==> src/rtl/pss_sequence_tx.sv <==
// NR primary synchronisation signal frame generator.
// Emits one frame of PAD_PRE zero samples, the 127 BPSK chips of the PSS for
// the requested N_id_2, then PAD_POST zero samples on an AXI-Stream master.
// Ports:
//   clk_i, reset_ni            clock, asynchronous active-low reset
//   start_i, N_id_2_i          single-cycle frame request and PSS identity (0..2)
//   m_axis_out_tdata/tvalid/   output stream, {Q, I} with I in the lower half
//   tready/tlast
//   busy_o                     high while a frame is being prepared or sent
module pss_sequence_tx #(
  parameter int unsigned OUT_DW    = 32,
  parameter int unsigned AMPLITUDE = 2 ** (OUT_DW / 2 - 2),
  parameter int unsigned PAD_PRE   = 56,
  parameter int unsigned PAD_POST  = 57
) (
  input  logic              clk_i,
  input  logic              reset_ni,
  input  logic              start_i,
  input  logic [1:0]        N_id_2_i,
  output logic [OUT_DW-1:0] m_axis_out_tdata,
  output logic              m_axis_out_tvalid,
  input  logic              m_axis_out_tready,
  output logic              m_axis_out_tlast,
  output logic              busy_o
);

  localparam int unsigned HALF_W    = OUT_DW / 2;
  localparam int unsigned CHIPS     = 127;
  localparam int unsigned FRAME_LEN = PAD_PRE + CHIPS + PAD_POST;
  localparam int unsigned CNT_W     = $clog2(FRAME_LEN);
  localparam int          CHIP_FIRST = int'(PAD_PRE);
  localparam int          CHIP_LAST  = int'(PAD_PRE + CHIPS - 1);

  localparam logic [CNT_W-1:0]  CNT_LAST  = CNT_W'(FRAME_LEN - 1);
  localparam logic [6:0]        LFSR_INIT = 7'b1110110;
  localparam logic [HALF_W-1:0] AMP_POS   = HALF_W'(AMPLITUDE);
  localparam logic [HALF_W-1:0] AMP_NEG   = HALF_W'(0) - AMP_POS;

  localparam logic [1:0] IDLE    = 2'd0;
  localparam logic [1:0] ADVANCE = 2'd1;
  localparam logic [1:0] SEND    = 2'd2;

  logic [1:0]        state_q, state_d;
  logic [CNT_W-1:0]  cnt_q, cnt_d;
  logic [6:0]        adv_q, adv_d;
  logic [6:0]        lfsr_q, lfsr_d;
  logic              tvalid_q, tvalid_d;
  logic              tlast_q, tlast_d;
  logic [OUT_DW-1:0] tdata_q, tdata_d;
  logic              busy_q;
  logic              enter_send;
  logic [6:0]        m0;

  // Window x(i..i+6) with x(i) in bit 0; a step appends x(i+7)=x(i+4)^x(i).
  function automatic logic [6:0] lfsr_step(input logic [6:0] w);
    return {w[4] ^ w[0], w[6:1]};
  endfunction

  function automatic logic is_chip(input logic [CNT_W-1:0] cnt);
    return (int'(cnt) >= CHIP_FIRST) && (int'(cnt) <= CHIP_LAST);
  endfunction

  // x=0 -> d=+1 -> +AMPLITUDE; x=1 -> d=-1 -> -AMPLITUDE; Q is always zero.
  function automatic logic [OUT_DW-1:0] sample_f(input logic [CNT_W-1:0] cnt,
                                                 input logic x0);
    if (is_chip(cnt)) return {HALF_W'(0), (x0 ? AMP_NEG : AMP_POS)};
    return '0;
  endfunction

  // Cyclic shift m0 = 43*N_id_2; the m-sequence period of 127 makes the mod implicit.
  always_comb begin
    case (N_id_2_i)
      2'd1:    m0 = 7'd43;
      2'd2:    m0 = 7'd86;
      default: m0 = 7'd0;
    endcase
  end

  // Next-state and next-output logic; the output sample is computed from next-state values.
  always_comb begin
    state_d    = state_q;
    cnt_d      = cnt_q;
    adv_d      = adv_q;
    lfsr_d     = lfsr_q;
    tvalid_d   = tvalid_q;
    tlast_d    = tlast_q;
    tdata_d    = tdata_q;
    enter_send = 1'b0;

    case (state_q)
      IDLE: begin
        if (start_i && (N_id_2_i != 2'd3)) begin
          lfsr_d = LFSR_INIT;
          adv_d  = m0;
          if (m0 != 7'd0) state_d = ADVANCE;
          else            enter_send = 1'b1;
        end
      end
      ADVANCE: begin
        lfsr_d = lfsr_step(lfsr_q);
        adv_d  = adv_q - 7'd1;
        if (adv_q == 7'd1) enter_send = 1'b1;
      end
      SEND: begin
        if (m_axis_out_tready) begin
          if (cnt_q == CNT_LAST) begin
            state_d  = IDLE;
            cnt_d    = '0;
            tvalid_d = 1'b0;
            tlast_d  = 1'b0;
            tdata_d  = '0;
          end else begin
            cnt_d = cnt_q + CNT_W'(1);
            if (is_chip(cnt_q)) lfsr_d = lfsr_step(lfsr_q);
            tdata_d = sample_f(cnt_d, lfsr_d[0]);
            tlast_d = (cnt_d == CNT_LAST);
          end
        end
      end
      default: state_d = IDLE;
    endcase

    // Preload sample 0 so it is already registered in the first SEND cycle.
    if (enter_send) begin
      state_d  = SEND;
      cnt_d    = '0;
      tvalid_d = 1'b1;
      tlast_d  = 1'b0;
      tdata_d  = sample_f('0, lfsr_d[0]);
    end
  end

  // State and output registers.
  always_ff @(posedge clk_i or negedge reset_ni) begin
    if (!reset_ni) begin
      state_q  <= IDLE;
      cnt_q    <= '0;
      adv_q    <= '0;
      lfsr_q   <= LFSR_INIT;
      tvalid_q <= 1'b0;
      tlast_q  <= 1'b0;
      tdata_q  <= '0;
      busy_q   <= 1'b0;
    end else begin
      state_q  <= state_d;
      cnt_q    <= cnt_d;
      adv_q    <= adv_d;
      lfsr_q   <= lfsr_d;
      tvalid_q <= tvalid_d;
      tlast_q  <= tlast_d;
      tdata_q  <= tdata_d;
      busy_q   <= (state_d != IDLE);
    end
  end

  assign m_axis_out_tdata  = tdata_q;
  assign m_axis_out_tvalid = tvalid_q;
  assign m_axis_out_tlast  = tlast_q;
  assign busy_o            = busy_q;

endmodule
==> config.mk <==
export PLATFORM = ihp-sg13g2
export DESIGN_NAME = pss_sequence_tx
export DESIGN_NICKNAME = d
export VERILOG_FILES = /design/src/rtl/pss_sequence_tx.sv
export SDC_FILE = /design/constraint.sdc
export NUM_CORES = 1
export LEC_CHECK = 0
export BUFFER_PORTS_ARGS = -buffer_cell sg13g2_buf_2
export CAP_MARGIN = 20
export CORE_ASPECT_RATIO = 0.8
export CORE_UTILIZATION = 35
export DETAILED_ROUTE_END_ITERATION = 8
export PLACE_DENSITY = 0.67
export SETUP_SLACK_MARGIN = 0.1
export SLEW_MARGIN = 10
export SYNTH_ARGS = -nofsm -noshare
export SYNTH_HDL_FRONTEND = slang
export SYNTH_SLANG_ARGS = --single-unit
==> constraint.sdc <==
create_clock -name clk_i -period 1.4 [get_ports clk_i]
set_clock_uncertainty 0.05 [all_clocks]
set_input_delay 0.14 -clock clk_i [delete_from_list [all_inputs] [get_ports clk_i]]
set_output_delay 0.14 -clock clk_i [all_outputs]
set_load 0.01 [all_outputs]
==> results of run 1 <==
[cells by family (layout without fill, tap and decap cells)]
kind of cell,after synthesis,after routing
other,1,30
XOR/XNOR,4,4
AO/OA/AOI/OAI,49,49
buffers and inverters,48,58
AND/OR/NAND/NOR,76,76
multiplexers,7,7
flip-flops,29,29
[through the flow]
step	total power [mW]	hold WS (ns)	cells
4_1_cts	3.07	0.0848	253
3_5_place_dp	2.52	0.235	236
6_report	3.07	0.0986	253
2_1_floorplan	2.32	0.187	243
3_3_place_gp	2.51	0.245	236
5_1_grt	3.27	0.0940	253
[cell usage in the layout (no fill, tap or decap), drive strengths merged]
cell,instances
a21o,5
a21oi,15
a221oi,2
a22oi,6
and2,4
buf,43
dfrbpq,29
inv,15
mux2,7
nand2,7
nand2b,7
nand3,4
nand3b,3
nand4,2
nor2,21
nor2b,4
nor3,13
nor4,5
o21ai,21
or2,3
or3,1
or4,2
tielo,30
xnor2,1
xor2,3
[registers in the layout, indices dropped and copies added (netlist names)]
register           count
adv_q                  7
m_axis_out_tdata       2
m_axis_out_tvalid      1
cnt_q                  8
state_q                2
lfsr_q                 7
m_axis_out_tlast       1
busy_o                 1
[worst min path at each step]
stage / depth (start not counted) / to / slack [ns]
2_1_floorplan: 0 / adv_q[0] / 0.19
3_3_place_gp: 2 / m_axis_out_tvalid / 0.24
3_5_place_dp: 2 / m_axis_out_tdata[14] / 0.23
4_1_cts: 3 / state_q[0] / 0.08
5_1_grt: 3 / state_q[0] / 0.09
6_report: 3 / state_q[0] / 0.1
[metal layers]
layer	GRT usage (%)	wire length [um]	share of wire [%]
Metal4	0	65	1.1
Metal5	0	0	0
Metal3	8.95	2840	50
Metal2	10.9	2810	49
[cell type report]
| class | instances | area (um2) |
|---|---|---|
| Inverter | 12 | 65.3 |
| Sequential cell | 29 | 1430 |
| Multi-Input combinational cell | 136 | 1400 |
| Clock buffer | 13 | 160 |
| Clock inverter | 3 | 16.3 |
| Timing Repair Buffer | 30 | 254 |
| Fill cell | 536 | 4810 |
| Tie cell | 30 | 218 |
[critical path: stages (launching register included)]
cell and delay [ns]:
dfrbpq_2 0.22, nand3_1 0.13, a221oi_1 0.23, o21ai_1 0.11, o21ai_1 0.08, buf_8 0.12
mux2_1 0.15
[power groups by stage]
stage | sequential [mW] | clock [mW] | combinational, mW
global route | 1.65 | 0.543 | 1.07
CTS | 1.63 | 0.502 | 0.936
global placement | 1.63 | 0 | 0.870
floorplan | 1.59 | 0 | 0.734
finish | 1.63 | 0.491 | 0.951
detailed placement | 1.64 | 0 | 0.881
[repair_timing]
action | in CTS | in global routing
endpoints found under the setup margin | 7 | 4
gates resized for setup | 0 | 4
setup buffers | 1 | 0
pin swaps | 1 | 0
[cells in the mapped netlist, types with 6 or more instances]
cell,number,area (um2)
nand2_1,7,50.8
o21ai_1,21,191
buf_1,34,247
a22oi_1,6,65.1
inv_1,12,65.3
dfrbpq_1,29,1420
nand2b_1,7,63.5
nor2_1,21,152
nor3_1,11,99.8
a21oi_1,15,136
mux2_1,7,127
==> results.md, run 1 <==
- # IOs: 41
- Pre-Repair DR Iteration Count: 4
- Xor and xnor area share after synthesis: 1.86%
- Final Hold Fails: 0
- Post-Syn Instances: 214
- Well Taps: 0
- Reg2Reg Depth: 6
- Internal power: 2.21 mW
- Setup repair after global routing missed its margin: true
- Max cap viols: 0
- Sequential area share after synthesis: 45.4%
- Crit-path max FO: 7
- Final min period: 1.21 ns
- Syn Std Cell Area: 3130 um2
- # rows: 21
- Starting DRC count in detailed routing: 76
- Tcrit/Tclk final: 86.6%
- Number of global-route vias before repair: 1542
- HPWL Detailed: 4430 um
- Routability cong.: 0.503
- TritonCTS sink count: 29
- # diodes: 0
- Largest net degree at the start of global routing: 9
- Starting Density: 37.5%
- CP startpoint kind: register
- Die Span Y: 120 um
- Initial antenna violation count: 0
- Critical Path End Type: register
- Main synth FF type: dfrbpq_1
- Setup TNS: 0 ns
- Residual DRC count: 0
- Worst Path Required: 1.46 ns
- Chip width: 141 um
- Synthesized flop and latch total: 29
- Worst Path Arrival: 1.28 ns
- Fraction of synthesized area in multiplexers: 4.06%
- CTS tree: done
- Compound-Gate Fraction of Synth Area: 15.5%
- Syn-to-layout area delta: 13.2%
- Peak supply drop: 10.6 mV
- Setup slack, reg-to-reg: 0.19 ns
- Clock Pin Slew Worst Setup and Hold Paths: 0.04 ns
- Ys Warns: 1
- Area post-placement: 3310 um2
- Worst Hold Class: in -> reg
- P_sw: 0.867 mW
- Max-slew violations: 0
- Combinational family with the most area after synthesis: simple AND/OR/NAND/NOR gates
- Die area: 16800 um2
- Htree depth: 3
- Status: complete, no violations
- Share of layout cells above drive strength 1: 12.6%
- Critical Path Sink: lfsr_q[5]
- Nets@finish: 254
- Clock latency on the worst-skew pair: 0.22 ns
- Worst setup margin: 0.188 ns
- # setup viols final: 0
- Clock buffer depth: 2
- Simple-Gate Fraction of Synth Area: 22.2%
- Final instance area: 3540 um2
- First-pass GRT wire length: 9240 um
- CTS Buf Count: 9
- Comb power frac: 31.0%
- PD cells: 868 nW/um2
- Clock Power Share: 16.0%
- Worst R2R End: lfsr_q[5]
- P_leak: 312 nW
- Vias: 1431
- Root buf cell: buf_4
- FF-to-FF Start: cnt_q[0]
- Post-Syn Area per Cell: 14.6 um2
- Distinct cells, synth: 29
- Total Routing Usage GR: 4.92%
- IO buf count: 10
- Reg power frac: 53.0%
- Rel. slew slack: 91.0%
- HP Start: start_i
- Max-fanout violation count: 0
- Vias per cell: 5.66
- GRT overflow: 0
- Core Area: 8340 um2
- Crit. Startpoint: cnt_q[0]
- WS Path Type: reg -> reg
- Post-CTS Hold Buffers: 0
- Post-DRT Antenna Nets: 0
- FMAX: 0.825 GHz
- Final core occ: 42.4%
- Net Sw Frac: 28.2%
- Pre-CTS WS: -0.0115 ns
- Wire per inst: 22.6 um
- WL final: 5710 um
- Worst slew pin tran: 0.224 ns
Note: power is estimated with default switching activity, not from simulation.
==> run 2: changes to the inputs <==
- RECOVER_POWER: unset -> 50
==> run 2 against run 1 <==
  * Global-route usage unchanged
  * Largest power group unchanged
  * Highest routed layer unchanged
  * Largest cell class unchanged
  * Fmax is essentially flat
  * Die area did not move
==> results.md, run 2 (synthesis gave the netlist of run 1 again) <==
- Status: complete, no violations
- Worst Hold Class: in -> reg
- Commonest non-fill, non-tap cell in the layout: tielo
- Tcrit/Tclk final: 86.6% (about the same)
- Worst Path Required: 1.47 ns (about the same)
- Wire per inst: 22.6 um (about the same)
- Final core occ: 42.3% (-0.065 points)
- Max-fanout violation count: 0 (unchanged)
- Pre-Repair DR Iteration Count: 4 (unchanged)
- Share of layout cells above drive strength 1: 11.5% (-1.2 points)
- Placed cell count: 236 (unchanged)
- Vias: 1432 (+0.070%)
- Core Area: 8340 um2 (unchanged)
- Setup TNS: 0 ns (unchanged)
- FF-to-FF Start: cnt_q[0]
- # diodes: 0 (unchanged)
- Net Sw Frac: 28.3% (+0.076 points)
- Setup slack, reg-to-reg: 0.19 ns (about the same)
- Post-DRT Antenna Nets: 0 (unchanged)
- Worst R2R End: lfsr_q[5]
- TritonCTS sink count: 29 (unchanged)
- Worst path slowest cell: a221oi_1
- Total Routing Usage GR: 4.92% (unchanged)
- Crit-path cells: nand3_1 > a221oi_1 > o21ai_1 > o21ai_1 > buf_8 > mux2_1
- Reg power frac: 53.1% (about the same)
- First-pass GRT wire length: 9240 um (unchanged)
- # IOs: 41 (unchanged)
- Most flop-heavy register: cnt_q
- CP startpoint kind: register
- Final min period: 1.21 ns (-0.000424 ns)
- Max-slew violations: 0 (unchanged)
- FMAX: 0.825 GHz (about the same)
- CP delay by family, top: compound AO/OA/AOI/OAI gates
- Filler instances: 537 (+0.19%)
- Worst Path Arrival: 1.28 ns (about the same)
- Internal power: 2.20 mW (-0.20%)
- # setup viols final: 0 (unchanged)
- Well Taps: 0 (unchanged)
- Worst slew pin tran: 0.221 ns (-0.00337 ns)
- Nets@finish: 254 (unchanged)
- Comb power frac: 30.8% (-0.2 points)
- Reg2Reg Depth: 6 (unchanged)
- # rows: 21 (unchanged)
- CTS tree: done
- WL final: 5710 um (about the same)
- Hold worst-path end: state_q[0]
- Final Hold Fails: 0 (unchanged)
- Critical Path End Type: register
- Clock latency on the worst-skew pair: 0.23 ns (about the same)
- Most frequent cells in the layout: tielo, buf_1, dfrbpq_1
- Htree depth: 3 (unchanged)
- Root buf cell: buf_4
- WS Path Type: reg -> reg
- Setup repair after global routing missed its margin: true
- Vias per cell: 5.66 (about the same)
- Max reg flops: 8 (unchanged)
- CP dominant cell by count: o21ai_1
- Hold depth: 3 (unchanged)
- Starting Density: 37.5% (unchanged)
- GRT overflow: 0 (unchanged)
- Clock Power Share: 16.1% (about the same)
- DRT Metal2 WL: 2850 um (+1.5%)
- P_sw: 0.868 mW (+0.17%)
- Area post-placement: 3310 um2 (unchanged)
- Syn-to-layout area delta: 13.0%
- CTS Buf Count: 9 (unchanged)
- P_leak: 312 nW (about the same)
- Max cap viols: 0 (unchanged)
- CP peak stage delay: 0.23 ns (about the same)
- Die area: 16800 um2 (unchanged)
- Worst path bufs/invs: 1 (unchanged)
- Residual DRC count: 0 (unchanged)
- Chip width: 141 um (unchanged)
- Final instance area: 3530 um2 (-0.15%)
- HP Start: start_i
- Rel. slew slack: 91.2% (+0.13 points)
- Starting DRC count in detailed routing: 69 (-9.2%)
- Clock buffer depth: 2 (unchanged)
- Metal3 Wirelength: 2840 um (about the same)
- Peak supply drop: 10.6 mV (about the same)
- Top Registers: cnt_q: 8 flops, adv_q: 7 flops, lfsr_q: 7 flops
- Cell Count, Final, Fillers Out: 253 (unchanged)
- PD cells: 869 nW/um2 (about the same)
- Post-CTS Hold Buffers: 0 (unchanged)
- Routability cong.: 0.503 (unchanged)
- Die Span Y: 120 um (unchanged)
- Largest net degree at the start of global routing: 9 (unchanged)
- IO buf count: 10 (unchanged)
- Clock Pin Slew Worst Setup and Hold Paths: 0.04 ns (about the same)
- Number of global-route vias before repair: 1542 (unchanged)
- Initial antenna violation count: 0 (unchanged)
- HPWL Detailed: 4430 um (unchanged)
- Crit-path max FO: 7 (unchanged)
- WL Metal4: 20 um (-69%)
[run 2: power by group through the flow]
stage | clock (mW) | sequential [mW] | combinational (mW)
final | 0.494 | 1.63 | 0.946
after detailed placement | 0 | 1.64 | 0.881
after floorplan | 0 | 1.59 | 0.734
after global placement | 0 | 1.63 | 0.870
after global routing | 0.543 | 1.65 | 1.07
after CTS | 0.502 | 1.63 | 0.936
[run 2: layout make-up]
cell class,count,area (um2),area share (%)
flip-flops and latches,29,1430,40.5
multi-input cells,136,1400,39.5
repair buffers,30,249,7.04
tie cells,30,218,6.16
clock buffers,13,160,4.52
inverters,12,65.3,1.85
clock inverters,3,16.3,0.462
[run 2: repair_timing]
action | 4_1_cts | 5_1_grt
endpoints found under the setup margin | 7 | 4
resized for setup | 0 | 4
pin swaps | 1 | 0
setup buffers | 1 | 0
[run 2: worst min-delay path, cell delays in order]
cell and delay, ns:
buf_2 0.08, a21oi_1 0.07, nor3_1 0.04
[run 2: how the worst max path moves through the flow]
stage / startpoint / to / slack (ns) / cells past startpoint
after global routing: state_q[0] / lfsr_q[1] / 0.09 / 6
after floorplan: cnt_q[3] / lfsr_q[4] / 0.1 / 6
after detailed placement: cnt_q[3] / lfsr_q[5] / -0.01 / 5
after global placement: cnt_q[3] / lfsr_q[5] / 0.02 / 5
after CTS: cnt_q[4] / lfsr_q[0] / 0.13 / 6
final: cnt_q[0] / lfsr_q[5] / 0.19 / 6
[run 2: metrics by stage]
| step | hold WS, ns | setup slack, ns | total power [mW] |
|---|---|---|---|
| 2_1_floorplan | 0.187 | 0.0975 | 2.32 |
| 3_3_place_gp | 0.245 | 0.0211 | 2.51 |
| 3_5_place_dp | 0.235 | -0.0115 | 2.52 |
| 4_1_cts | 0.0848 | 0.135 | 3.07 |
| 5_1_grt | 0.0940 | 0.0864 | 3.26 |
| 6_report | 0.0959 | 0.188 | 3.07 |
[run 2: per-layer routing]
layer	up-vias	part of all wire [%]	global-route usage, %
Metal1	774	-	-
Metal2	646	50	10.9
Metal3	12	50	8.95
Metal4	0	0.35	0
Metal5	-	0	0
